The PDK used here is IHP SG13G2 with a modified .lib file: the timing, capacitance and power values were changed, while the .lef, .gds and wire RC files are unchanged. All results below are for the modified .lib, and differ from what the original PDK gives.

--- src/rtl/exdiv_pkg.sv ---
`default_nettype none
// ============================================================================
// Package     : exdiv_pkg
// Description : Shared types and constants for the divide-op sequencer.
// Revision    : 1.0 - initial release
// ============================================================================
package exdiv_pkg;

  // Sequencer states
  typedef enum logic [2:0] {
    IDLE  = 3'd0,
    DRAIN = 3'd1,
    ISSUE = 3'd2,
    WAIT  = 3'd3,
    RESP  = 3'd4
  } state_t;

  // Most negative dividend; with a divisor of -1 the quotient overflows
  localparam logic [7:0] DIV_MIN  = 8'h80;
  localparam logic [7:0] DIV_NEG1 = 8'hFF;
  // Quotient returned for a divide by zero (all ones)
  localparam logic [7:0] DBZ_QUOT = 8'hFF;

  // 8-bit two's complement negation
  function automatic logic [7:0] neg8(input logic [7:0] v);
    return 8'd0 - v;
  endfunction

endpackage
`default_nettype wire

--- src/rtl/div_op_sequencer.sv ---
`default_nettype none
// ============================================================================
// Module      : div_op_sequencer
// Description : Front-end for an 8-bit signed restoring divider. Accepts one
//               request at a time, answers divide-by-zero and -128/-1
//               directly, otherwise runs the divider, sign-corrects the
//               remainder and returns a tagged response. A watchdog turns a
//               missing div_done into a timeout response.
// Revision    : 1.0 - initial release
// ============================================================================
module div_op_sequencer
  import exdiv_pkg::*;
#(
  parameter int TAG_W       = 4,
  parameter int TIMEOUT_CYC = 64
) (
  input  logic             clk,
  input  logic             rst,
  // request port
  input  logic             req_valid,
  output logic             req_ready,
  input  logic [7:0]       req_a,
  input  logic [7:0]       req_b,
  input  logic [TAG_W-1:0] req_tag,
  // divider port
  output logic             div_start,
  output logic [7:0]       div_a,
  output logic [7:0]       div_b,
  input  logic             div_busy,
  input  logic             div_done,
  input  logic [7:0]       div_quotient,
  input  logic [7:0]       div_remainder,
  // response port
  output logic             rsp_valid,
  input  logic             rsp_ready,
  output logic [7:0]       rsp_quotient,
  output logic [7:0]       rsp_remainder,
  output logic [TAG_W-1:0] rsp_tag,
  output logic             rsp_dbz,
  output logic             rsp_ovf,
  output logic             rsp_tmo
);

  localparam int WDOG_W = $clog2(TIMEOUT_CYC) + 1;
  localparam logic [WDOG_W-1:0] WDOG_LAST = WDOG_W'(TIMEOUT_CYC - 1);

  state_t             state_q, state_d;
  logic [7:0]         a_q, a_d;
  logic [7:0]         b_q, b_d;
  logic [TAG_W-1:0]   tag_q, tag_d;
  logic [7:0]         q_q, q_d;
  logic [7:0]         r_q, r_d;
  logic               dbz_q, dbz_d;
  logic               ovf_q, ovf_d;
  logic               tmo_q, tmo_d;
  logic [WDOG_W-1:0]  wdog_q, wdog_d;

  logic               w_accept;
  logic               w_operands_live;

  assign w_accept        = req_valid && req_ready;
  // Divider samples the operands in its first cycle, so keep them driven
  // from the start pulse until the result comes back.
  assign w_operands_live = (state_q == ISSUE) || (state_q == WAIT);

  assign req_ready     = (state_q == IDLE);
  assign div_start     = (state_q == ISSUE);
  assign div_a         = w_operands_live ? a_q : 8'd0;
  assign div_b         = w_operands_live ? b_q : 8'd0;
  assign rsp_valid     = (state_q == RESP);
  assign rsp_quotient  = q_q;
  assign rsp_remainder = r_q;
  assign rsp_tag       = tag_q;
  assign rsp_dbz       = dbz_q;
  assign rsp_ovf       = ovf_q;
  assign rsp_tmo       = tmo_q;

  // Next-state, operand capture, result capture and watchdog
  always_comb begin
    state_d = state_q;
    a_d     = a_q;
    b_d     = b_q;
    tag_d   = tag_q;
    q_d     = q_q;
    r_d     = r_q;
    dbz_d   = dbz_q;
    ovf_d   = ovf_q;
    tmo_d   = tmo_q;
    wdog_d  = wdog_q;

    case (state_q)
      IDLE: begin
        if (w_accept) begin
          a_d   = req_a;
          b_d   = req_b;
          tag_d = req_tag;
          dbz_d = 1'b0;
          ovf_d = 1'b0;
          tmo_d = 1'b0;
          if (req_b == 8'd0) begin
            q_d     = DBZ_QUOT;
            r_d     = req_a;
            dbz_d   = 1'b1;
            state_d = RESP;
          end else if ((req_a == DIV_MIN) && (req_b == DIV_NEG1)) begin
            q_d     = DIV_MIN;
            r_d     = 8'd0;
            ovf_d   = 1'b1;
            state_d = RESP;
          end else if (div_busy) begin
            // Divider has no reset and may still be finishing old work
            state_d = DRAIN;
          end else begin
            state_d = ISSUE;
          end
        end
      end

      DRAIN: begin
        if (!div_busy) begin
          state_d = ISSUE;
        end
      end

      ISSUE: begin
        wdog_d  = '0;
        state_d = WAIT;
      end

      WAIT: begin
        if (div_done) begin
          q_d     = div_quotient;
          // Divider returns a magnitude; remainder follows the dividend sign
          r_d     = a_q[7] ? neg8(div_remainder) : div_remainder;
          state_d = RESP;
        end else if (wdog_q == WDOG_LAST) begin
          q_d     = 8'd0;
          r_d     = 8'd0;
          tmo_d   = 1'b1;
          state_d = RESP;
        end else begin
          wdog_d = wdog_q + WDOG_W'(1);
        end
      end

      RESP: begin
        if (rsp_ready) begin
          state_d = IDLE;
        end
      end

      default: begin
        state_d = IDLE;
      end
    endcase
  end

  // State and datapath registers, synchronous reset
  always_ff @(posedge clk) begin
    if (rst) begin
      state_q <= IDLE;
      a_q     <= 8'd0;
      b_q     <= 8'd0;
      tag_q   <= '0;
      q_q     <= 8'd0;
      r_q     <= 8'd0;
      dbz_q   <= 1'b0;
      ovf_q   <= 1'b0;
      tmo_q   <= 1'b0;
      wdog_q  <= '0;
    end else begin
      state_q <= state_d;
      a_q     <= a_d;
      b_q     <= b_d;
      tag_q   <= tag_d;
      q_q     <= q_d;
      r_q     <= r_d;
      dbz_q   <= dbz_d;
      ovf_q   <= ovf_d;
      tmo_q   <= tmo_d;
      wdog_q  <= wdog_d;
    end
  end

endmodule
`default_nettype wire
--- config.mk ---
export PLATFORM = ihp-sg13g2
export DESIGN_NAME = div_op_sequencer
export DESIGN_NICKNAME = d
export VERILOG_FILES = /design/src/rtl/exdiv_pkg.sv /design/src/rtl/div_op_sequencer.sv
export SDC_FILE = /design/constraint.sdc
export NUM_CORES = 1
export LEC_CHECK = 0
export BUFFER_PORTS_ARGS = -buffer_cell sg13g2_buf_1
export CORE_MARGIN = 25
export CORE_UTILIZATION = 45
export CTS_BUF_LIST = sg13g2_buf_4 sg13g2_buf_8
export DETAILED_ROUTE_END_ITERATION = 8
export GPL_TIMING_DRIVEN = 0
export LIB_FILES = /design/modified/sg13g2_stdcell_typ_1p20V_25C.lib
export PLACE_DENSITY = 0.71
export SYNTH_ARGS = -nofsm -noshare
export SYNTH_HDL_FRONTEND = slang
export SYNTH_SLANG_ARGS = --single-unit
--- constraint.sdc ---
create_clock -name clk -period 2.5 [get_ports clk]
set_clock_uncertainty 0.05 [all_clocks]
set_input_delay 0.625 -clock clk [delete_from_list [all_inputs] [get_ports clk]]
set_output_delay 0.625 -clock clk [all_outputs]
set_load 0.005 [all_outputs]
--- ihp-sg13g2_excerpts/config.mk ---
# Excerpt of ihp-sg13g2/config.mk
# The design's config.mk overrides what is set with ?=.
export DONT_USE_CELLS += \
sg13g2_lgcp_1 \
sg13g2_sighold \
sg13g2_slgcp_1 \
sg13g2_dfrbp_2
export IO_PLACER_V ?= Metal2
export IO_PLACER_H ?= Metal3
export MIN_ROUTING_LAYER    ?= Metal2
export MAX_ROUTING_LAYER    ?= Metal5
--- ihp-sg13g2_excerpts/tech.lef ---
# Excerpt of ihp-sg13g2/lef/sg13g2_tech.lef
LAYER Metal1
  TYPE ROUTING ;
  DIRECTION HORIZONTAL ;
  PITCH 0.42 ;
  WIDTH 0.16 ;
END Metal1
LAYER Metal2
  TYPE ROUTING ;
  DIRECTION VERTICAL ;
  PITCH 0.48 ;
  WIDTH 0.20 ;
END Metal2
LAYER Metal3
  TYPE ROUTING ;
  DIRECTION HORIZONTAL ;
  PITCH 0.42 ;
  WIDTH 0.20 ;
END Metal3
LAYER Metal4
  TYPE ROUTING ;
  DIRECTION VERTICAL ;
  PITCH 0.48 ;
  WIDTH 0.20 ;
END Metal4
LAYER Metal5
  TYPE ROUTING ;
  DIRECTION HORIZONTAL ;
  PITCH 0.42 ;
  WIDTH 0.20 ;
END Metal5
# Excerpt of ihp-sg13g2/lef/sg13g2_stdcell.lef
SITE CoreSite
  CLASS CORE ;
  SIZE 0.48 BY 3.78 ;
END CoreSite
--- ihp-sg13g2_excerpts/setRC.tcl ---
# Excerpt of ihp-sg13g2/setRC.tcl
# kohm/um and pF/um, for estimates until the routed wires are extracted.
set_layer_rc -layer Metal2 -resistance 2.53519E-03 -capacitance 1.69121E-04
set_layer_rc -layer Metal3 -resistance 1.54329E-03 -capacitance 1.82832E-04
set_layer_rc -layer Metal4 -resistance 6.31424E-04 -capacitance 1.66454E-04
set_layer_rc -layer Metal5 -resistance 6.84051E-04 -capacitance 8.57431E-05
set_wire_rc -signal -resistance 2.07259E-03 -capacitance 1.73072E-04
set_wire_rc -clock -resistance 2.48603E-03 -capacitance 1.44812E-04
--- ihp-sg13g2_excerpts/modified/cells.lib ---
/* Modified .lib (not the original IHP SG13G2 values) */
/* An excerpt, not the whole library; the values are the modified ones that the flow read. It holds,
   for a selection of cell families, the type with the most instances after synthesis (run 1). Some
   cells of the worst setup path after layout (run 1) are included. Some of that path's arcs have
   their delay table, with only the index points near the path's slews and loads. Where several
   tables fit an arc's edges, the slowest sets its delay; tables that set no delay on this path are
   left out. Further tables are examples, with their first few index points only. Other cells,
   attributes and tables are omitted. */
/* /design/modified/sg13g2_stdcell_typ_1p20V_25C.lib (modified) */
library (sg13g2_stdcell_typ_1p20V_25C) {
  delay_model : table_lookup;
  capacitive_load_unit (1,pf);
  leakage_power_unit : "1pW";
  time_unit : "1ns";
  voltage_unit : "1V";
  nom_voltage : 1.2;
  power_lut_template (POWER_7x7ds1) {
    variable_1 : input_transition_time;
    variable_2 : total_output_net_capacitance;
  }
  lu_table_template (TIMING_DELAY_7x7ds1) {
    variable_1 : input_net_transition;
    variable_2 : total_output_net_capacitance;
  }
  power_lut_template (passive_POWER_7x1ds1) {
    variable_1 : input_transition_time;
  }
  cell (sg13g2_a21o_1) {
    area : 12.7008;
    pin (X) {
      direction : "output";
      function : "((A1*A2)+B1)";
      timing () {
        related_pin : "A2";
        timing_sense : positive_unate;
        timing_type : combinational;
        when : "!B1";
        cell_rise (TIMING_DELAY_7x7ds1) {
          index_1 ("0.0966, 0.174");
          index_2 ("0.001, 0.0234, 0.039");
          values ( \
            "0.221673, 0.355173, 0.437709", \
            "0.267281, 0.402841, 0.485514" \
          );
        }
      }
    }
    pin (A1) {
      direction : "input";
      capacitance : 0.00209254;
    }
    pin (A2) {
      direction : "input";
      capacitance : 0.00216165;
    }
    pin (B1) {
      direction : "input";
      capacitance : 0.00202636;
    }
  }
  cell (sg13g2_a21oi_1) {
    area : 9.072;
    cell_leakage_power : 258.718;
    pin (Y) {
      direction : "output";
      function : "!((A1*A2)+B1)";
      internal_power () {
        related_pin : "B1";
        rise_power (POWER_7x7ds1) {
          index_1 ("0.0186, 0.0966");
          index_2 ("0.001, 0.0234, 0.039");
          values ( \
            "0.00222683, 0.00267113, 0.00263014", \
            "0.0021678, 0.00242401, 0.0024717" \
          );
        }
      }
    }
    pin (A1) {
      direction : "input";
      capacitance : 0.00232072;
    }
    pin (A2) {
      direction : "input";
      capacitance : 0.00234811;
    }
    pin (B1) {
      direction : "input";
      capacitance : 0.00221628;
    }
  }
  cell (sg13g2_and2_1) {
    area : 9.072;
    cell_leakage_power : 231.185;
    pin (X) {
      direction : "output";
      function : "(A*B)";
      timing () {
        related_pin : "A";
        timing_sense : positive_unate;
        timing_type : combinational;
        cell_rise (TIMING_DELAY_7x7ds1) {
          index_1 ("0.0186, 0.0966, 0.174");
          index_2 ("0.001, 0.0234");
          values ( \
            "0.117347, 0.239095", \
            "0.174322, 0.297794", \
            "0.211711, 0.336645" \
          );
        }
      }
    }
    pin (A) {
      direction : "input";
      capacitance : 0.00284767;
    }
    pin (B) {
      direction : "input";
      capacitance : 0.00284045;
    }
  }
  cell (sg13g2_buf_1) {
    area : 7.2576;
    cell_leakage_power : 258.142;
    pin (X) {
      direction : "output";
      function : "A";
    }
    pin (A) {
      direction : "input";
      capacitance : 0.00203705;
    }
  }
  cell (sg13g2_buf_16) {
    area : 45.36;
    pin (X) {
      direction : "output";
      function : "A";
      timing () {
        related_pin : "A";
        timing_sense : positive_unate;
        timing_type : combinational;
        cell_rise (TIMING_DELAY_7x7ds1) {
          index_1 ("0.0186, 0.0966");
          index_2 ("0.001, 0.3744");
          values ( \
            "0.0733202, 0.170224", \
            "0.122629, 0.221097" \
          );
        }
      }
    }
    pin (A) {
      direction : "input";
      capacitance : 0.0153449;
    }
  }
  cell (sg13g2_dfrbpq_1) {
    area : 48.9888;
    cell_leakage_power : 980.191;
    pin (Q) {
      direction : "output";
      function : "IQ";
      timing () {
        related_pin : "CLK";
        timing_sense : non_unate;
        timing_type : rising_edge;
        cell_rise (TIMING_DELAY_7x7ds1) {
          index_1 ("0.0186, 0.0966");
          index_2 ("0.001, 0.0234");
          values ( \
            "0.196953, 0.279161", \
            "0.244293, 0.327225" \
          );
        }
      }
    }
    pin (CLK) {
      direction : "input";
      capacitance : 0.00229883;
      internal_power () {
        rise_power (passive_POWER_7x1ds1) {
          index_1 ("0.0186, 0.0966, 0.174");
          values ( \
            "0.0138085, 0.0133256, 0.0133586" \
          );
        }
      }
    }
    pin (D) {
      direction : "input";
      capacitance : 0.00117828;
    }
    pin (RESET_B) {
      direction : "input";
      capacitance : 0.00422193;
    }
    ff (IQ,IQN) {
      clear : "RESET_B'";
      clocked_on : "CLK";
      next_state : "D";
    }
  }
  cell (sg13g2_inv_1) {
    area : 5.4432;
    cell_leakage_power : 81.9042;
    pin (Y) {
      direction : "output";
      function : "!(A)";
      timing () {
        related_pin : "A";
        timing_sense : negative_unate;
        timing_type : combinational;
        cell_rise (TIMING_DELAY_7x7ds1) {
          index_1 ("0.0186, 0.0966, 0.174");
          index_2 ("0.001, 0.0234, 0.039");
          values ( \
            "0.0217986, 0.0899907, 0.135825", \
            "0.0422234, 0.135022, 0.182683", \
            "0.0524269, 0.170692, 0.223911" \
          );
        }
      }
    }
    pin (A) {
      direction : "input";
      capacitance : 0.00266673;
    }
  }
  cell (sg13g2_mux2_1) {
    area : 18.144;
    cell_leakage_power : 502.532;
    pin (X) {
      direction : "output";
      function : "(!S*A0)+(S*A1)";
      timing () {
        related_pin : "A0";
        timing_sense : positive_unate;
        timing_type : combinational;
        cell_rise (TIMING_DELAY_7x7ds1) {
          index_1 ("0.0186, 0.0966");
          index_2 ("0.001, 0.0234, 0.039");
          values ( \
            "0.111978, 0.212073, 0.27499", \
            "0.162314, 0.262881, 0.325934" \
          );
        }
      }
    }
    pin (A0) {
      direction : "input";
      capacitance : 0.00289177;
    }
    pin (A1) {
      direction : "input";
      capacitance : 0.00299999;
    }
    pin (S) {
      direction : "input";
      capacitance : 0.00525232;
    }
  }
  cell (sg13g2_nand2_1) {
    area : 7.2576;
    cell_leakage_power : 171.428;
    pin (Y) {
      direction : "output";
      function : "!(A*B)";
      timing () {
        related_pin : "A";
        timing_sense : negative_unate;
        timing_type : combinational;
        cell_rise (TIMING_DELAY_7x7ds1) {
          index_1 ("0.0186, 0.0966, 0.174");
          index_2 ("0.001, 0.0234");
          values ( \
            "0.034077, 0.13029", \
            "0.0655584, 0.194269", \
            "0.081269, 0.244962" \
          );
        }
      }
      internal_power () {
        related_pin : "B";
        rise_power (POWER_7x7ds1) {
          index_1 ("0.0186, 0.0966, 0.174");
          index_2 ("0.001, 0.0234");
          values ( \
            "0.00278132, 0.00299168", \
            "0.0025638, 0.00279759", \
            "0.00272968, 0.00270966" \
          );
        }
      }
    }
    pin (A) {
      direction : "input";
      capacitance : 0.00236646;
    }
    pin (B) {
      direction : "input";
      capacitance : 0.00244206;
    }
  }
  cell (sg13g2_nor2_1) {
    area : 7.2576;
    cell_leakage_power : 140.97;
    pin (Y) {
      direction : "output";
      function : "!(A+B)";
    }
    pin (A) {
      direction : "input";
      capacitance : 0.00255417;
    }
    pin (B) {
      direction : "input";
      capacitance : 0.00245201;
    }
  }
  cell (sg13g2_nor4_2) {
    area : 21.7728;
    pin (Y) {
      direction : "output";
      function : "!(A+B+C+D)";
      timing () {
        related_pin : "D";
        timing_sense : negative_unate;
        timing_type : combinational;
        cell_rise (TIMING_DELAY_7x7ds1) {
          index_1 ("0.0186, 0.0966");
          index_2 ("0.001, 0.0468");
          values ( \
            "0.0765871, 0.418094", \
            "0.106441, 0.449603" \
          );
        }
      }
    }
    pin (A) {
      direction : "input";
      capacitance : 0.00483746;
    }
    pin (B) {
      direction : "input";
      capacitance : 0.00480241;
    }
    pin (C) {
      direction : "input";
      capacitance : 0.00476453;
    }
    pin (D) {
      direction : "input";
      capacitance : 0.00464853;
    }
  }
  cell (sg13g2_o21ai_1) {
    area : 9.072;
    cell_leakage_power : 141.837;
    pin (Y) {
      direction : "output";
      function : "!((A1+A2)*B1)";
      timing () {
        related_pin : "A1";
        timing_sense : negative_unate;
        timing_type : combinational;
        cell_rise (TIMING_DELAY_7x7ds1) {
          index_1 ("0.0186, 0.0966");
          index_2 ("0.001, 0.0234, 0.039");
          values ( \
            "0.0882308, 0.295188, 0.436899", \
            "0.12586, 0.337962, 0.480047" \
          );
        }
      }
    }
    pin (A1) {
      direction : "input";
      capacitance : 0.00286582;
    }
    pin (A2) {
      direction : "input";
      capacitance : 0.00283951;
    }
    pin (B1) {
      direction : "input";
      capacitance : 0.00272819;
    }
  }
  cell (sg13g2_or4_1) {
    area : 14.5152;
    cell_leakage_power : 266.834;
    pin (X) {
      direction : "output";
      function : "(A+B+C+D)";
      timing () {
        related_pin : "C";
        timing_sense : positive_unate;
        timing_type : combinational;
        cell_fall (TIMING_DELAY_7x7ds1) {
          index_1 ("0.0186, 0.0966");
          index_2 ("0.001, 0.0234");
          values ( \
            "0.280942, 0.427362", \
            "0.324252, 0.471752" \
          );
        }
      }
    }
    pin (A) {
      direction : "input";
      capacitance : 0.00282076;
    }
    pin (B) {
      direction : "input";
      capacitance : 0.00272189;
    }
    pin (C) {
      direction : "input";
      capacitance : 0.00268619;
    }
    pin (D) {
      direction : "input";
      capacitance : 0.0025967;
    }
  }
  cell (sg13g2_tiehi) {
    area : 7.2576;
    cell_leakage_power : 88.8411;
    pin (L_HI) {
      direction : "output";
      function : "1";
    }
  }
  cell (sg13g2_xnor2_1) {
    area : 14.5152;
    cell_leakage_power : 457.702;
    pin (Y) {
      direction : "output";
      function : "!(A^B)";
      timing () {
        related_pin : "A";
        timing_sense : non_unate;
        timing_type : combinational;
        cell_rise (TIMING_DELAY_7x7ds1) {
          index_1 ("0.0186, 0.0966");
          index_2 ("0.001, 0.0234");
          values ( \
            "0.0881217, 0.301992", \
            "0.132739, 0.354104" \
          );
        }
      }
    }
    pin (A) {
      direction : "input";
      capacitance : 0.00517205;
    }
    pin (B) {
      direction : "input";
      capacitance : 0.00468125;
    }
  }
}
(results with the modified .lib)
---- Word-level counts from Yosys, hierarchy flattened ----
Index checks and enable logic that the tools add are counted.
word-level totals
  register bits ........................... 49
  bits in latches ......................... 0
  bits in writable memories ............... 0
  memory bits (read-only) ................. 0
  bits of input ports ..................... 42
  output and inout bits ................... 42
  memories ................................ 0
operators by class
  add/subtract/negate cells ............... 2
  multiply operators ...................... 0
  div/mod/pow operators ................... 0
  $lt $le $gt $ge ......................... 0
  eq/ne operators ......................... 15
  shift-type cells ........................ 0
  muxes and demuxes ....................... 33
  bitwise gates (word level) .............. 0
  reductions and logical operators ........ 12
operator list
  operator                                                            number
  8-bit two-way mux                                                   12
  8-bit one-hot mux with 2 select lines                               2
  3-bit two-way mux                                                   7
  8-bit == test (second input constant)                               2
  3-bit one-hot mux with 5 select lines                               1
  7-bit two-way mux                                                   2
  7-bit one-hot mux with 2 select lines                               1
  4-bit AND reduction                                                 3
  8-bit zero test                                                     1
  1-bit by 8-bit subtractor with 8-bit output (first input constant)  1
  7-bit by 1-bit adder with 7-bit output (second input constant)      1
  7-bit by 6-bit == test with 1-bit output (second input constant)    1
  3-bit by 2-bit == test with 1-bit output (second input constant)    2
  1-bit two-way mux                                                   6
  2-bit by 1-bit != test with 1-bit output (second input constant)    3
  2-bit != test (second input constant)                               3
  2-bit nonzero test                                                  2
  3-bit by 1-bit == test with 1-bit output (second input constant)    1
  3-bit == test (second input constant)                               1
  3-bit zero test                                                     1
  3-bit by 1-bit != test with 1-bit output (second input constant)    1
  3-bit by 2-bit != test with 1-bit output (second input constant)    1
  3-bit AND reduction                                                 1
  1-bit logical AND                                                   2
  other kinds (4)                                                     4

---- Logic depth before layout (Yosys ltp) ----
Gate-level depths: netlist (run 1).
  word-level depth ........................ 6
  mapped depth ............................ 9

---- Worst setup path after synthesis (run 1) ----
Ideal clock, no wire load.
  path kind ............................... input-to-reg
  start point ............................. input port req_a[2]
  end point ............................... register r_q[6] (netlist: rsp_remainder[6])
  data arrival time ....................... 1.988 ns
  required time ........................... 2.246 ns
  setup slack ............................. 0.258 ns
  stages .................................. 7
  cell sequence ........................... or4_1 -> nor4_2 -> a21o_2 -> a21o_1 -> buf_8 -> buf_16 -> a221oi_1
between the ends
  cells in the longest elaborated chain, start to end .. 4
RTL lines
  item                                                RTL line                 text
  from (decl)                                         div_op_sequencer.sv:22   input logic [7:0] req_a,
  8-bit == test                                       div_op_sequencer.sv:105  end else if ((req_a == DIV_MIN) && (req_b == DIV_NEG1)) begin
  1-bit logical AND                                   div_op_sequencer.sv:105
  3-bit by 1-bit != test with 1-bit output (no line)  -
  4-bit AND reduction (no line)                       -
  to (signal assigned)                                div_op_sequencer.sv:177  r_q <= r_d;
  to (decl)                                           div_op_sequencer.sv:52   logic [7:0] r_q, r_d;
No other way between the ends.
A chain may end at the register's enable or synchronous reset.

---- Worst setup path in the final report (run 1) ----
  start point ............................. input port req_a[4]
  end point ............................... register r_q[1] (netlist: rsp_remainder[1])
The elaborated chain is that of the path after synthesis.

---- The excerpt's cells in the synthesized netlist (run 1) ----
instances and area
  cell type         number  area of all instances (sq um)
  nand2_1           53      384.7
  dfrbpq_1          49      2400.5
  a21oi_1           36      326.6
  nor2_1            30      217.7
  and2_1            22      199.6
  buf_1             13      94.3
  o21ai_1           11      99.8
  xnor2_1           10      145.2
  inv_1             7       38.1
  or4_1             2       29.0
  buf_16            1       45.4
  nor4_2            1       21.8
  mux2_1            1       18.1
  a21o_1            1       12.7
  tiehi             1       7.3
  other types (19)  70      838.0
  all cells         308     4878.7

---- Cell delays on the worst setup path of the routed design (run 1) ----
Extracted parasitics: loads include the wires, and delays are computed at the effective capacitance, not at the whole load.
start of the path
  path kind ............................... input-to-reg
  arrival at the input port ............... 0.6250 ns
arc by arc
  cell type  timing arc  transitions   input wire delay (ns)  input transition (ns)  fanout  output load (pF)  cell delay (ns)  arrival at the output (ns)
  buf_1      A to X      fall to fall  0.0000                 0.0001                 3       0.0189            0.1162           0.7412
  or4_1      C to X      fall to fall  0.0002                 0.0869                 1       0.0074            0.3609           1.1024
  nor4_2     D to Y      fall to rise  0.0001                 0.0915                 2       0.0087            0.1622           1.2646
  a21o_2     A2 to X     rise to rise  0.0001                 0.1685                 4       0.0216            0.3450           1.6097
  a21o_1     A2 to X     rise to rise  0.0004                 0.1168                 1       0.0086            0.2794           1.8895
  buf_8      A to X      rise to rise  0.0000                 0.0928                 6       0.0432            0.1421           2.0316
  buf_16     A to X      rise to rise  0.0004                 0.0478                 3       0.0138            0.0951           2.1271
  buf_2      A to X      rise to rise  0.0002                 0.0247                 8       0.0309            0.1371           2.2644
  a221oi_1   A2 to Y     rise to fall  0.0006                 0.0945                 1       0.0042            0.1925           2.4575
at the end point
  data arrival time ....................... 2.4576 ns
  required time ........................... 2.5422 ns
  setup slack ............................. 0.0846 ns

(results with the modified .lib)
==> results by group, run 1 <==
Final layout
  – Layout Nets: 522
  – ANT cells: 0
  – Final core occ: 0.595
  – Most common cell after layout, fill and taps aside: buf_1
  – Layout area overhead: 29.0%
  – Fin area: 6300 sq um
  – Fraction of layout cells with a size suffix above 1: 0.0866
  – Most frequent cells in the layout: 118 x buf_1, 52 x nand2_1, 49 x tiehi, 44 x dfrbpq_1, 36 x a21oi_1

Critical path
  – Crit-path max cell delay: 0.36 ns
  – Worst reg2reg startpoint: wdog_q[0]$_SDFFE_PP0P_
  – Reg2reg path depth: 12
  – Critical path launch point type: primary input
  – CP Capture Point: rsp_remainder[1]$_SDFFE_PP0P_
  – Critical path cell sequence: buf_1 -> or4_1 -> nor4_2 -> a21o_2 -> a21o_1 -> buf_8 -> buf_16 -> buf_2 -> a221oi_1
  – Reg2reg end: rsp_remainder[1]$_SDFFE_PP0P_
  – Flop2flop setup slack: between 0.15 and 0.2 ns
  – Setup CP Type: in -> reg
  – CP Capture Type: flip-flop
  – Crit path max fanout: 8
  – CP Launch Point: req_a[4]
  – Worst EP required: about 2.5 ns
  – Arr. time, crit path: approximately 2.5 ns
  – Slowest stage cell, crit path: or4_1

Logic synthesis
  – Mapped Area: 4880 sq um
  – Synth top area cells: dfrbpq_1 49%, nand2_1 7.9%, a21oi_1 6.7%, a221oi_1 6.0%, nor2_1 4.5%
  – Top cell type's share of synthesized area: 0.492
  – Synth Area per Inst: roughly 16 sq um
  – Number of library cell types mapped by synthesis: 34
  – Leading area contributor after synthesis: dfrbpq_1
  – Yosys warns: 1
  – Synth Register Bits: between 40 and 50
  – Synth Instances: roughly 310
  – Main synth FF type: dfrbpq_1
  – Register area share after synthesis: 0.492

Drt
  – Post-Route WL: 11,900 microns
  – Starting DRT DRC Count: around 260
  – Routed len/inst: 24.6 microns
  – Drt drc: 0
  – 1st-pass router iterations: 4
  – Vias: around 2,600
  – Number of antenna-violating nets in the routed design: 0
  – Via density: 5.46

Global routing
  – GRT Util Overall: 0.0679
  – Vias in the first global route: roughly 2,700
  – Initial antenna violation count: 0
  – Total grt overflow: 0
  – First-pass GRT wire length: about 18,000 microns
  – Largest net degree at the start of global routing: 9

Clock tree
  – Clock-pin slew on the worst setup and hold paths: around 0.060 ns
  – CTS tree: done
  – Clock tree buffer depth: 2
  – H-tree lvl count: 3
  – Cts bufs inserted: 9
  – CTS Hold Bufs: 0
  – Skew-Pair Late Insertion Delay: 0.31 ns
  – Root buffer cell: buf_4
  – Sink Count: between 40 and 50

Floorplan
  – Die area: 23,800 sq um
  – Tapcells: 0
  – Row count: 27
  – Die width: approximately 150 microns
  – Initial Util: 0.461
  – Core footprint: around 11,000 sq um
  – IO Pins: 84
  – Die height: 154 microns

Placed design
  – Routability Congestion: about 0.54
  – Post-detail-place hpwl: approximately 9900 microns
  – Port bufs: about 80
  – DP Area: roughly 6000 sq um

Timing
  – Hold Vio Cnt, Final: 0
  – Fmax: between 0.4 and 0.5 GHz
  – Setup TNS Final: 0 ns
  – Rel. slew slack: 0.876
  – Crit share post-route: 0.966
  – Endpoints failing setup: 0
  – Worst-margin pin slew: ~0.31 ns
  – Fin crit period: between 2 and 2.5 ns
  – Pins over their fanout limit: 0
  – Slew Viols, Final: 0

Worst hold path
  – HP Class: reg -> reg

Power
  – Maximum vdd drop: 2220 uV
  – Leak Pwr: between 0.4 and 0.5 uW
  – PD cells: around 340 nW/um^2

Outcome
  – Status: finished clean

Job
  – Max-cap violation count: 0
synthesized netlist by cell type (4+ instances only):
cell type	n
nand2_1	53
dfrbpq_1	49
a21oi_1	36
nor2_1	30
and2_1	22
a221oi_1	20
buf_1	13
o21ai_1	11
xnor2_1	10
a22oi_1	7
inv_1	7
nor3_1	6
nor4_1	6
buf_2	5
nand4_1	4
nor2b_1	4
critical path: cells and delay by family:
family	cells	cell delay [ns]
AOI/OAI and AO/OA	3	0.82
and+or+nand+nor	2	0.52
buffers and inverters	4	0.50
worst min path at each step:
| stage | from | to | slack [ns] | depth (start not counted) |
|---|---|---|---|---|
| 4_1_cts | rsp_tmo$_SDFFE_PP0P_ | rsp_tmo$_SDFFE_PP0P_ | 0.36 | 2 |
| 3_3_place_gp | rsp_tmo$_SDFFE_PP0P_ | rsp_tmo$_SDFFE_PP0P_ | 0.33 | 2 |
| 2_1_floorplan | rsp_tmo$_SDFFE_PP0P_ | rsp_tmo$_SDFFE_PP0P_ | 0.32 | 2 |
| 5_1_grt | rsp_tmo$_SDFFE_PP0P_ | rsp_tmo$_SDFFE_PP0P_ | 0.40 | 2 |
| 6_report | rsp_tmo$_SDFFE_PP0P_ | rsp_tmo$_SDFFE_PP0P_ | 0.36 | 2 |
| 3_5_place_dp | rsp_tmo$_SDFFE_PP0P_ | rsp_tmo$_SDFFE_PP0P_ | 0.33 | 2 |
report_power, final:
part	total (uW)	internal, uW	switching (uW)
Sequential	1440	1420	21.4
Combinational	339	168	171
Clock	367	207	159
state kept, by name (all words and copies together), names as in the netlist:
name and flops:
state_q 3, a_q 8, rsp_quotient 8, rsp_tag 4, rsp_ovf 1, rsp_remainder 8, b_q 8, wdog_q 7
rsp_dbz 1, rsp_tmo 1
area by class of cell:
class | instances | area (sq um)
tie cells | 49 | 356
repair buffers | 113 | 856
clock inverters | 7 | 38.1
multi-input cells | 228 | 2200
inverters | 7 | 39.9
plain buffers | 23 | 261
fillers | 605 | 4290
flip-flops and latches | 49 | 2410
clock buffers | 9 | 131
per-layer routing:
| metal | GRT usage | vias up | routed length, microns |
|---|---|---|---|
| Metal1 | - | 1408 | - |
| Metal2 | 0.174 | 1200 | 6320 |
| Metal3 | 0.106 | 41 | 5310 |
| Metal4 | 0 | 0 | 305 |
| Metal5 | 0 | - | 0 |
repair_timing:
item / 4_1_cts / 5_1_grt
setup buffers: 4 / 7
resized for setup: 8 / 14
pin swaps: 7 / 11
setup endpoints to repair: 21 / 19
logic make-up after synthesis:
| group | Yosys count | synth area share |
|---|---|---|
| xor+xnor | 10 | 0.0298 |
| compound gates | 76 | 0.168 |
| mux | 1 | 0.00372 |
| other cells | 1 | 0.00149 |
| buf+inv | 30 | 0.0614 |
| flops | 49 | 0.492 |
| simple gates | 141 | 0.244 |
per-stage QoR:
step	hold WS (ns)	instances	setup slack, ns	total power (uW)
final	0.359	485	0.0846	2150
after CTS	0.358	478	0.00253	2150
after global routing	0.398	485	-0.00146	2230
after detailed placement	0.335	458	-0.430	1790
after floorplan	0.317	356	0.258	1650
after global placement	0.333	438	-0.0803	1760
Power figures use the tool's default switching activity.
==> run 2, diff against run 1 <==
--- a/config.mk
+++ b/config.mk
@@ -7,12 +7,12 @@
 export LEC_CHECK = 0
 export BUFFER_PORTS_ARGS = -buffer_cell sg13g2_buf_1
 export CORE_MARGIN = 25
-export CORE_UTILIZATION = 45
+export CORE_UTILIZATION = 50
 export CTS_BUF_LIST = sg13g2_buf_4 sg13g2_buf_8
 export DETAILED_ROUTE_END_ITERATION = 8
 export GPL_TIMING_DRIVEN = 0
 export LIB_FILES = /design/modified/sg13g2_stdcell_typ_1p20V_25C.lib
-export PLACE_DENSITY = 0.71
+export PLACE_DENSITY = 0.78
 export SYNTH_ARGS = -nofsm -noshare
 export SYNTH_HDL_FRONTEND = slang
 export SYNTH_SLANG_ARGS = --single-unit
(results with the modified .lib)
==> run 2 against run 1 <==
Net effect:
- worst hold slack better by 0.0081 ns
- non-clock buffer count down 2
- wire length down 0.99%
- register-to-register slack better by 0.02 ns
- final cell count down 0.41%
- critical endpoint unchanged
- largest cell class unchanged
==> results by group, run 2 (synthesis gave the netlist of run 1 again) <==
Global routing
  – Initial antenna violation count: 0 (unchanged)
  – First-pass GRT wire length: 18,000 microns (-0.99%)
  – GRT Util Overall: 0.0735 (+0.00564)
  – Total grt overflow: 0 (unchanged)
  – Largest net degree at the start of global routing: 9 (unchanged)
  – Vias in the first global route: 2,714 (-1.2%)

Floorplan
  – Core footprint: 9250 sq um (-13%)
  – Die height: 149 microns (-3.5%)
  – Tapcells: 0 (unchanged)
  – Row count: 25 (-7.4%)
  – Initial Util: 0.527 (+0.0662)
  – Die width: 149 microns (-3.5%)
  – Die area: 22,100 sq um (-6.8%)
  – IO Pins: 84 (unchanged)

Timing
  – Pins over their fanout limit: 0 (unchanged)
  – Worst setup margin: 0.0660 ns (-0.0186 ns)
  – Fmax: 0.411 GHz (-0.76%)
  – Final hold slack: 0.367 ns (+0.00811 ns)
  – Fin crit period: 2.43 ns (+0.0186 ns)
  – Setup TNS Final: 0 ns (unchanged)
  – Worst-margin pin slew: 0.276 ns (-0.0347 ns)
  – RSZ-0062 raised after global routing: false
  – Crit share post-route: 0.974 (+0.00745)
  – Slew Viols, Final: 0 (unchanged)
  – Hold Vio Cnt, Final: 0 (unchanged)
  – Rel. slew slack: 0.890 (+0.0138)
  – Endpoints failing setup: 0 (unchanged)

Drt
  – Routed length on Metal4: 435 microns (+43%)
  – Via density: 5.48 (+0.41%)
  – Post-Route WL: 11,800 microns (-0.99%)
  – Starting DRT DRC Count: 211 (-17%)
  – Number of antenna-violating nets in the routed design: 0 (unchanged)
  – Metal3 WL: 5100 microns (-3.9%)
  – Metal2 wire length: 6280 microns (-0.62%)
  – Routed len/inst: 24.5 microns (-0.58%)
  – Vias: 2,649 (unchanged)
  – Drt drc: 0 (unchanged)
  – Highest Signal Layer: Metal4
  – 1st-pass router iterations: 4 (unchanged)

Clock tree
  – Root buffer cell: buf_4
  – Clock tree buffer depth: 2 (unchanged)
  – Cts bufs inserted: 9 (unchanged)
  – Clock-pin slew on the worst setup and hold paths: 0.06 ns (about the same)
  – Sink Count: 49 (unchanged)
  – Skew-Pair Late Insertion Delay: 0.31 ns (about the same)
  – H-tree lvl count: 3 (unchanged)
  – CTS tree: done
  – CTS Hold Bufs: 0 (unchanged)

Critical path
  – Crit path max fanout: 8 (unchanged)
  – Slowest stage cell, crit path: or4_1
  – Flop2flop setup slack: 0.18 ns (+0.02 ns)
  – Crit-path max cell delay: 0.38 ns (+0.02 ns)
  – Reg2reg path depth: 11 (-1)
  – CP top delay family: compound AO/OA/AOI/OAI gates
  – Worst Path Buf+Inv: 4 (unchanged)
  – Reg2reg end: rsp_remainder[1]$_SDFFE_PP0P_
  – Worst reg2reg startpoint: wdog_q[0]$_SDFFE_PP0P_
  – Critical path cell sequence: buf_1 -> or4_1 -> nor4_2 -> a21o_2 -> a21o_1 -> buf_8 -> buf_16 -> buf_4 -> a221oi_1
  – Worst EP required: 2.54 ns (about the same)
  – Setup CP Type: in -> reg
  – Critical path launch point type: primary input
  – Arr. time, crit path: 2.48 ns (+0.02 ns)
  – CP Capture Type: flip-flop

Final layout
  – Layout Nets: 520 (-0.38%)
  – Fraction of layout cells with a size suffix above 1: 0.0870 (+0.000359)
  – Layout area overhead: 29.0% (unchanged)
  – Final core occ: 0.680 (+0.0854)
  – Non-Filler Instances: 483 (-0.41%)
  – Most common cell after layout, fill and taps aside: buf_1
  – Most frequent cells in the layout: 115 x buf_1, 52 x nand2_1, 49 x tiehi, 44 x dfrbpq_1, 36 x a21oi_1
  – ANT cells: 0 (unchanged)

Power
  – Flop pwr share: 0.674 (+0.002)
  – Internal power: 1800 uW (about the same)
  – Leak Pwr: 0.368 uW (-23%)
  – Combinational Power Share: 0.157 (about the same)
  – PD cells: 341 nW/um^2 (-0.27%)
  – Clock Power Share: 0.169 (-0.002)
  – Maximum vdd drop: 8610 uV (+290%)
  – Switching pwr: 346 uW (-1.6%)
  – Sw Share: 0.161 (-0.00211)

Job
  – Max-cap violation count: 0 (unchanged)

Worst hold path
  – Hold depth: 2 (unchanged)
  – Hold path startpoint: rsp_tmo$_SDFFE_PP0P_
  – Worst Hold Path EP: rsp_tmo$_SDFFE_PP0P_
  – HP Class: reg -> reg

Outcome
  – Status: finished clean

Placed design
  – Port bufs: 82 (unchanged)
  – DP Worst Slack: -0.440 ns (-0.00943 ns)
  – Routability Congestion: 0.553 (+3.1%)
  – Placed insts: 458 (unchanged)
  – Post-detail-place hpwl: 9830 microns (-0.90%)
-- run 2: cell count changes in the layout (fill, tap and decap cells not counted), sizes merged --
cell	previous run	this run
buf	145	143
-- run 2: power by group through the flow --
stage          sequential, uW  combinational, uW  clock, uW
2_1_floorplan            1460                189          0
3_3_place_gp             1460                289          0
3_5_place_dp             1470                320          0
4_1_cts                  1440                326        374
5_1_grt                  1450                377        408
6_report                 1450                337        362
-- run 2: area by class of cell --
class / instances / area, sq um
tie cells: 49 / 356
fillers: 461 / 2960
repair buffers: 111 / 858
clock buffers: 9 / 131
flip-flops and latches: 49 / 2410
multi-input cells: 228 / 2200
plain buffers: 23 / 261
inverters: 7 / 38.1
clock inverters: 7 / 38.1
-- run 2: metrics by stage --
step	total power [uW]	instance area, sq um
after CTS	2140	6170
after global placement	1750	5820
final	2140	6300
after global routing	2230	6300
after floorplan	1650	5230
after detailed placement	1790	5970
-- run 2: worst min-delay path: cells and delay by family, from the launching register on --
| family | cells | cell delay, ns |
|---|---|---|
| flip-flops | 1 | 0.24 |
| AND/OR/NAND/NOR | 2 | 0.13 |
-- run 2: timing repair --
item | CTS | global route
pin swaps | 7 | 12
endpoints found under the setup margin | 17 | 18
setup buffers | 2 | 7
gates resized for setup | 9 | 15
-- run 2: per-layer routing --
metal,vias up,track usage
Metal2,1157,0.192
Metal1,1409,-
Metal4,0,0.00126
Metal5,-,0
Metal3,83,0.111
-- run 2: worst max path at each step --
stage / startpoint / endpoint / depth (start not counted)
3_3_place_gp: req_a[3] / rsp_quotient[6]$_SDFFE_PP0P_ / 7
4_1_cts: req_a[3] / rsp_remainder[1]$_SDFFE_PP0P_ / 8
3_5_place_dp: div_done / rsp_remainder[1]$_SDFFE_PP0P_ / 13
5_1_grt: wdog_q[0]$_SDFFE_PP0P_ / rsp_remainder[1]$_SDFFE_PP0P_ / 11
2_1_floorplan: req_a[2] / rsp_remainder[6]$_SDFFE_PP0P_ / 7
6_report: req_a[2] / rsp_remainder[1]$_SDFFE_PP0P_ / 9
==> run 3, diff against run 2 <==
--- a/config.mk
+++ b/config.mk
@@ -11,8 +11,9 @@
 export CTS_BUF_LIST = sg13g2_buf_4 sg13g2_buf_8
 export DETAILED_ROUTE_END_ITERATION = 8
 export GPL_TIMING_DRIVEN = 0
+export HOLD_SLACK_MARGIN = 0.15
 export LIB_FILES = /design/modified/sg13g2_stdcell_typ_1p20V_25C.lib
-export PLACE_DENSITY = 0.78
+export PLACE_DENSITY = 0.89
 export SYNTH_ARGS = -nofsm -noshare
 export SYNTH_HDL_FRONTEND = slang
 export SYNTH_SLANG_ARGS = --single-unit
(results with the modified .lib)
==> run 3 against run 2 <==
Net effect:
- critical path type unchanged
- critical endpoint is now rsp_remainder[5]$_SDFFE_PP0P_
- sequential share of layout area is 0.17 points higher
- non-clock buffer count down 1
- global-route usage about the same
- setup slack worse by 0.036 ns
==> results by group, run 3 (synthesis gave the netlist of run 1 again) <==
Drt
  – Number of antenna-violating nets in the routed design: 0 (unchanged)
  – Metal3 WL: 5220 microns (+2.3%)
  – Routed length on Metal4: 737 microns (+69%)
  – Vias: 2,832 (+6.9%)
  – Via density: 5.88 (+7.1%)
  – Routed len/inst: 25.3 microns (+3.2%)
  – 1st-pass router iterations: 5 (+1)
  – Drt drc: 0 (unchanged)
  – Starting DRT DRC Count: 235 (+11%)
  – Post-Route WL: 12,200 microns (+3.0%)
  – Metal2 wire length: 6180 microns (-1.7%)

Timing
  – Rel. slew slack: 0.874 (-0.0162)
  – Slew Viols, Final: 0 (unchanged)
  – Crit share post-route: 0.988 (+0.0143)
  – Pins over their fanout limit: 0 (unchanged)
  – Endpoints failing setup: 0 (unchanged)
  – Hold Vio Cnt, Final: 0 (unchanged)
  – Worst-margin pin slew: 0.316 ns (+0.0406 ns)
  – Fin crit period: 2.47 ns (+0.0359 ns)
  – Worst setup margin: 0.0301 ns (-0.0359 ns)
  – Fmax: 0.405 GHz (-1.5%)

Global routing
  – Total grt overflow: 0 (unchanged)
  – First-pass GRT wire length: 18,000 microns (about the same)
  – Initial antenna violation count: 0 (unchanged)
  – Vias in the first global route: 2,768 (+2.0%)
  – GRT Util Overall: 0.0734 (-0.000137)
  – Largest net degree at the start of global routing: 9 (unchanged)

Clock tree
  – Sink Count: 49 (unchanged)
  – Clock-pin slew on the worst setup and hold paths: 0.07 ns (about the same)
  – CTS tree: done
  – Skew-Pair Late Insertion Delay: 0.30 ns (about the same)
  – Cts bufs inserted: 9 (unchanged)
  – H-tree lvl count: 3 (unchanged)
  – Root buffer cell: buf_4
  – CTS Hold Bufs: 0 (unchanged)
  – Clock tree buffer depth: 2 (unchanged)

Critical path
  – Worst EP required: 2.53 ns (about the same)
  – CP Launch Point: req_b[3]
  – Worst reg2reg startpoint: wdog_q[3]$_SDFFE_PP0P_
  – Arr. time, crit path: 2.50 ns (+0.02 ns)
  – Setup CP Type: in -> reg
  – Critical path cell sequence: buf_1 -> nor4_2 -> and2_1 -> and2_2 -> buf_8 -> buf_1 -> a22oi_1 -> a221oi_1
  – Crit path max fanout: 8 (unchanged)
  – CP Capture Type: flip-flop
  – Critical path launch point type: primary input
  – Crit-path max cell delay: 0.36 ns (-0.02 ns)
  – Critical Path Most Common Cell: buf_1
  – Slowest stage cell, crit path: a221oi_1

Floorplan
  – IO Pins: 84 (unchanged)
  – Die height: 149 microns (unchanged)
  – Die width: 149 microns (unchanged)
  – Tapcells: 0 (unchanged)
  – Core footprint: 9250 sq um (unchanged)
  – Initial Util: 0.527 (unchanged)
  – Row count: 25 (unchanged)
  – Die area: 22,100 sq um (unchanged)

Job
  – Max-cap violation count: 0 (unchanged)

Power
  – Leak Pwr: 0.366 uW (-0.34%)
  – Sw Share: 0.167 (+0.00624)
  – PD cells: 344 nW/um^2 (+1.0%)
  – Internal power: 1800 uW (about the same)
  – Overall power: 2160 uW (+0.65%)
  – Maximum vdd drop: 5430 uV (-37%)
  – Flop pwr share: 0.669 (-0.005)
  – Combinational Power Share: 0.157 (about the same)
  – Switching pwr: 361 uW (+4.6%)
  – Clock Power Share: 0.174 (+0.005)

Worst hold path
  – Hold path startpoint: rsp_tmo$_SDFFE_PP0P_
  – HP Class: reg -> reg

Final layout
  – Layout area overhead: 28.6%
  – ANT cells: 0 (unchanged)
  – Filler instances: 469 (+1.7%)
  – Layout Nets: 519 (-0.19%)
  – Non-Filler Instances: 482 (-0.21%)
  – Most common cell after layout, fill and taps aside: buf_1
  – Fraction of layout cells with a size suffix above 1: 0.0851 (-0.00189)
  – Fin area: 6270 sq um (-0.37%)
  – Most frequent cells in the layout: 116 x buf_1, 52 x nand2_1, 49 x tiehi, 43 x dfrbpq_1, 36 x a21oi_1

Placed design
  – Port bufs: 82 (unchanged)
  – DP Worst Slack: -0.409 ns (+0.0312 ns)
  – Post-detail-place hpwl: 9930 microns (+1.1%)
  – Placed insts: 458 (unchanged)
  – DP Area: 5970 sq um (unchanged)
  – Routability Congestion: 0.534 (-3.4%)

Outcome
  – Status: finished clean
## run 3: what timing repair did
item,CTS,global route
endpoints found under the setup margin,20,23
resized for setup,7,14
setup buffers,1,7
pin swaps,3,10
## run 3: path summary, 6_finish.rpt
path / endpoint / slack (ns) / cells past startpoint
setup / recovery: rsp_remainder[5]$_SDFFE_PP0P_ / 0.03 / 8
hold / removal: rsp_tmo$_SDFFE_PP0P_ / 0.37 / 2
setup reg to reg: rsp_remainder[5]$_SDFFE_PP0P_ / 0.18 / 12
hold reg to reg: rsp_tmo$_SDFFE_PP0P_ / 0.37 / 2
## run 3: worst max-delay path: cells and delay by family
family	cells	cell delay [ns]
AOI/OAI and AO/OA	2	0.62
buffers and inverters	3	0.45
and+or+nand+nor	3	0.81
## run 3: layer usage
metal | part of all wire | GRT usage
Metal2 | 0.51 | 0.195
Metal3 | 0.43 | 0.109
Metal4 | 0.061 | 0
Metal5 | 0.0031 | 0
## run 3: power by group through the flow
stage	Combinational (uW)	Clock (uW)	Sequential (uW)
final	340	375	1440
after global routing	377	415	1450
after CTS	328	385	1440
after detailed placement	322	0	1470
after global placement	287	0	1460
after floorplan	189	0	1460
## run 3: through the flow
| step | TNS, ns | hold slack [ns] | utilization |
|---|---|---|---|
| 6_report | 0 | 0.373 | 0.678 |
| 5_1_grt | -0.167 | 0.403 | 0.678 |
| 4_1_cts | 0 | 0.384 | 0.666 |
| 3_5_place_dp | -4.63 | 0.357 | 0.645 |
| 3_3_place_gp | -0.243 | 0.331 | 0.629 |
| 2_1_floorplan | 0 | 0.317 | - |
## run 3: area by class of cell
type / instances / area (sq um) / area share
Clock buffer: 9 / 131 / 0.0208
Buffer: 23 / 263 / 0.0419
Tie cell: 49 / 356 / 0.0567
Sequential cell: 49 / 2410 / 0.384
Timing Repair Buffer: 110 / 831 / 0.132
Clock inverter: 7 / 38.1 / 0.00607
Multi-Input combinational cell: 228 / 2200 / 0.351
Inverter: 7 / 38.1 / 0.00607
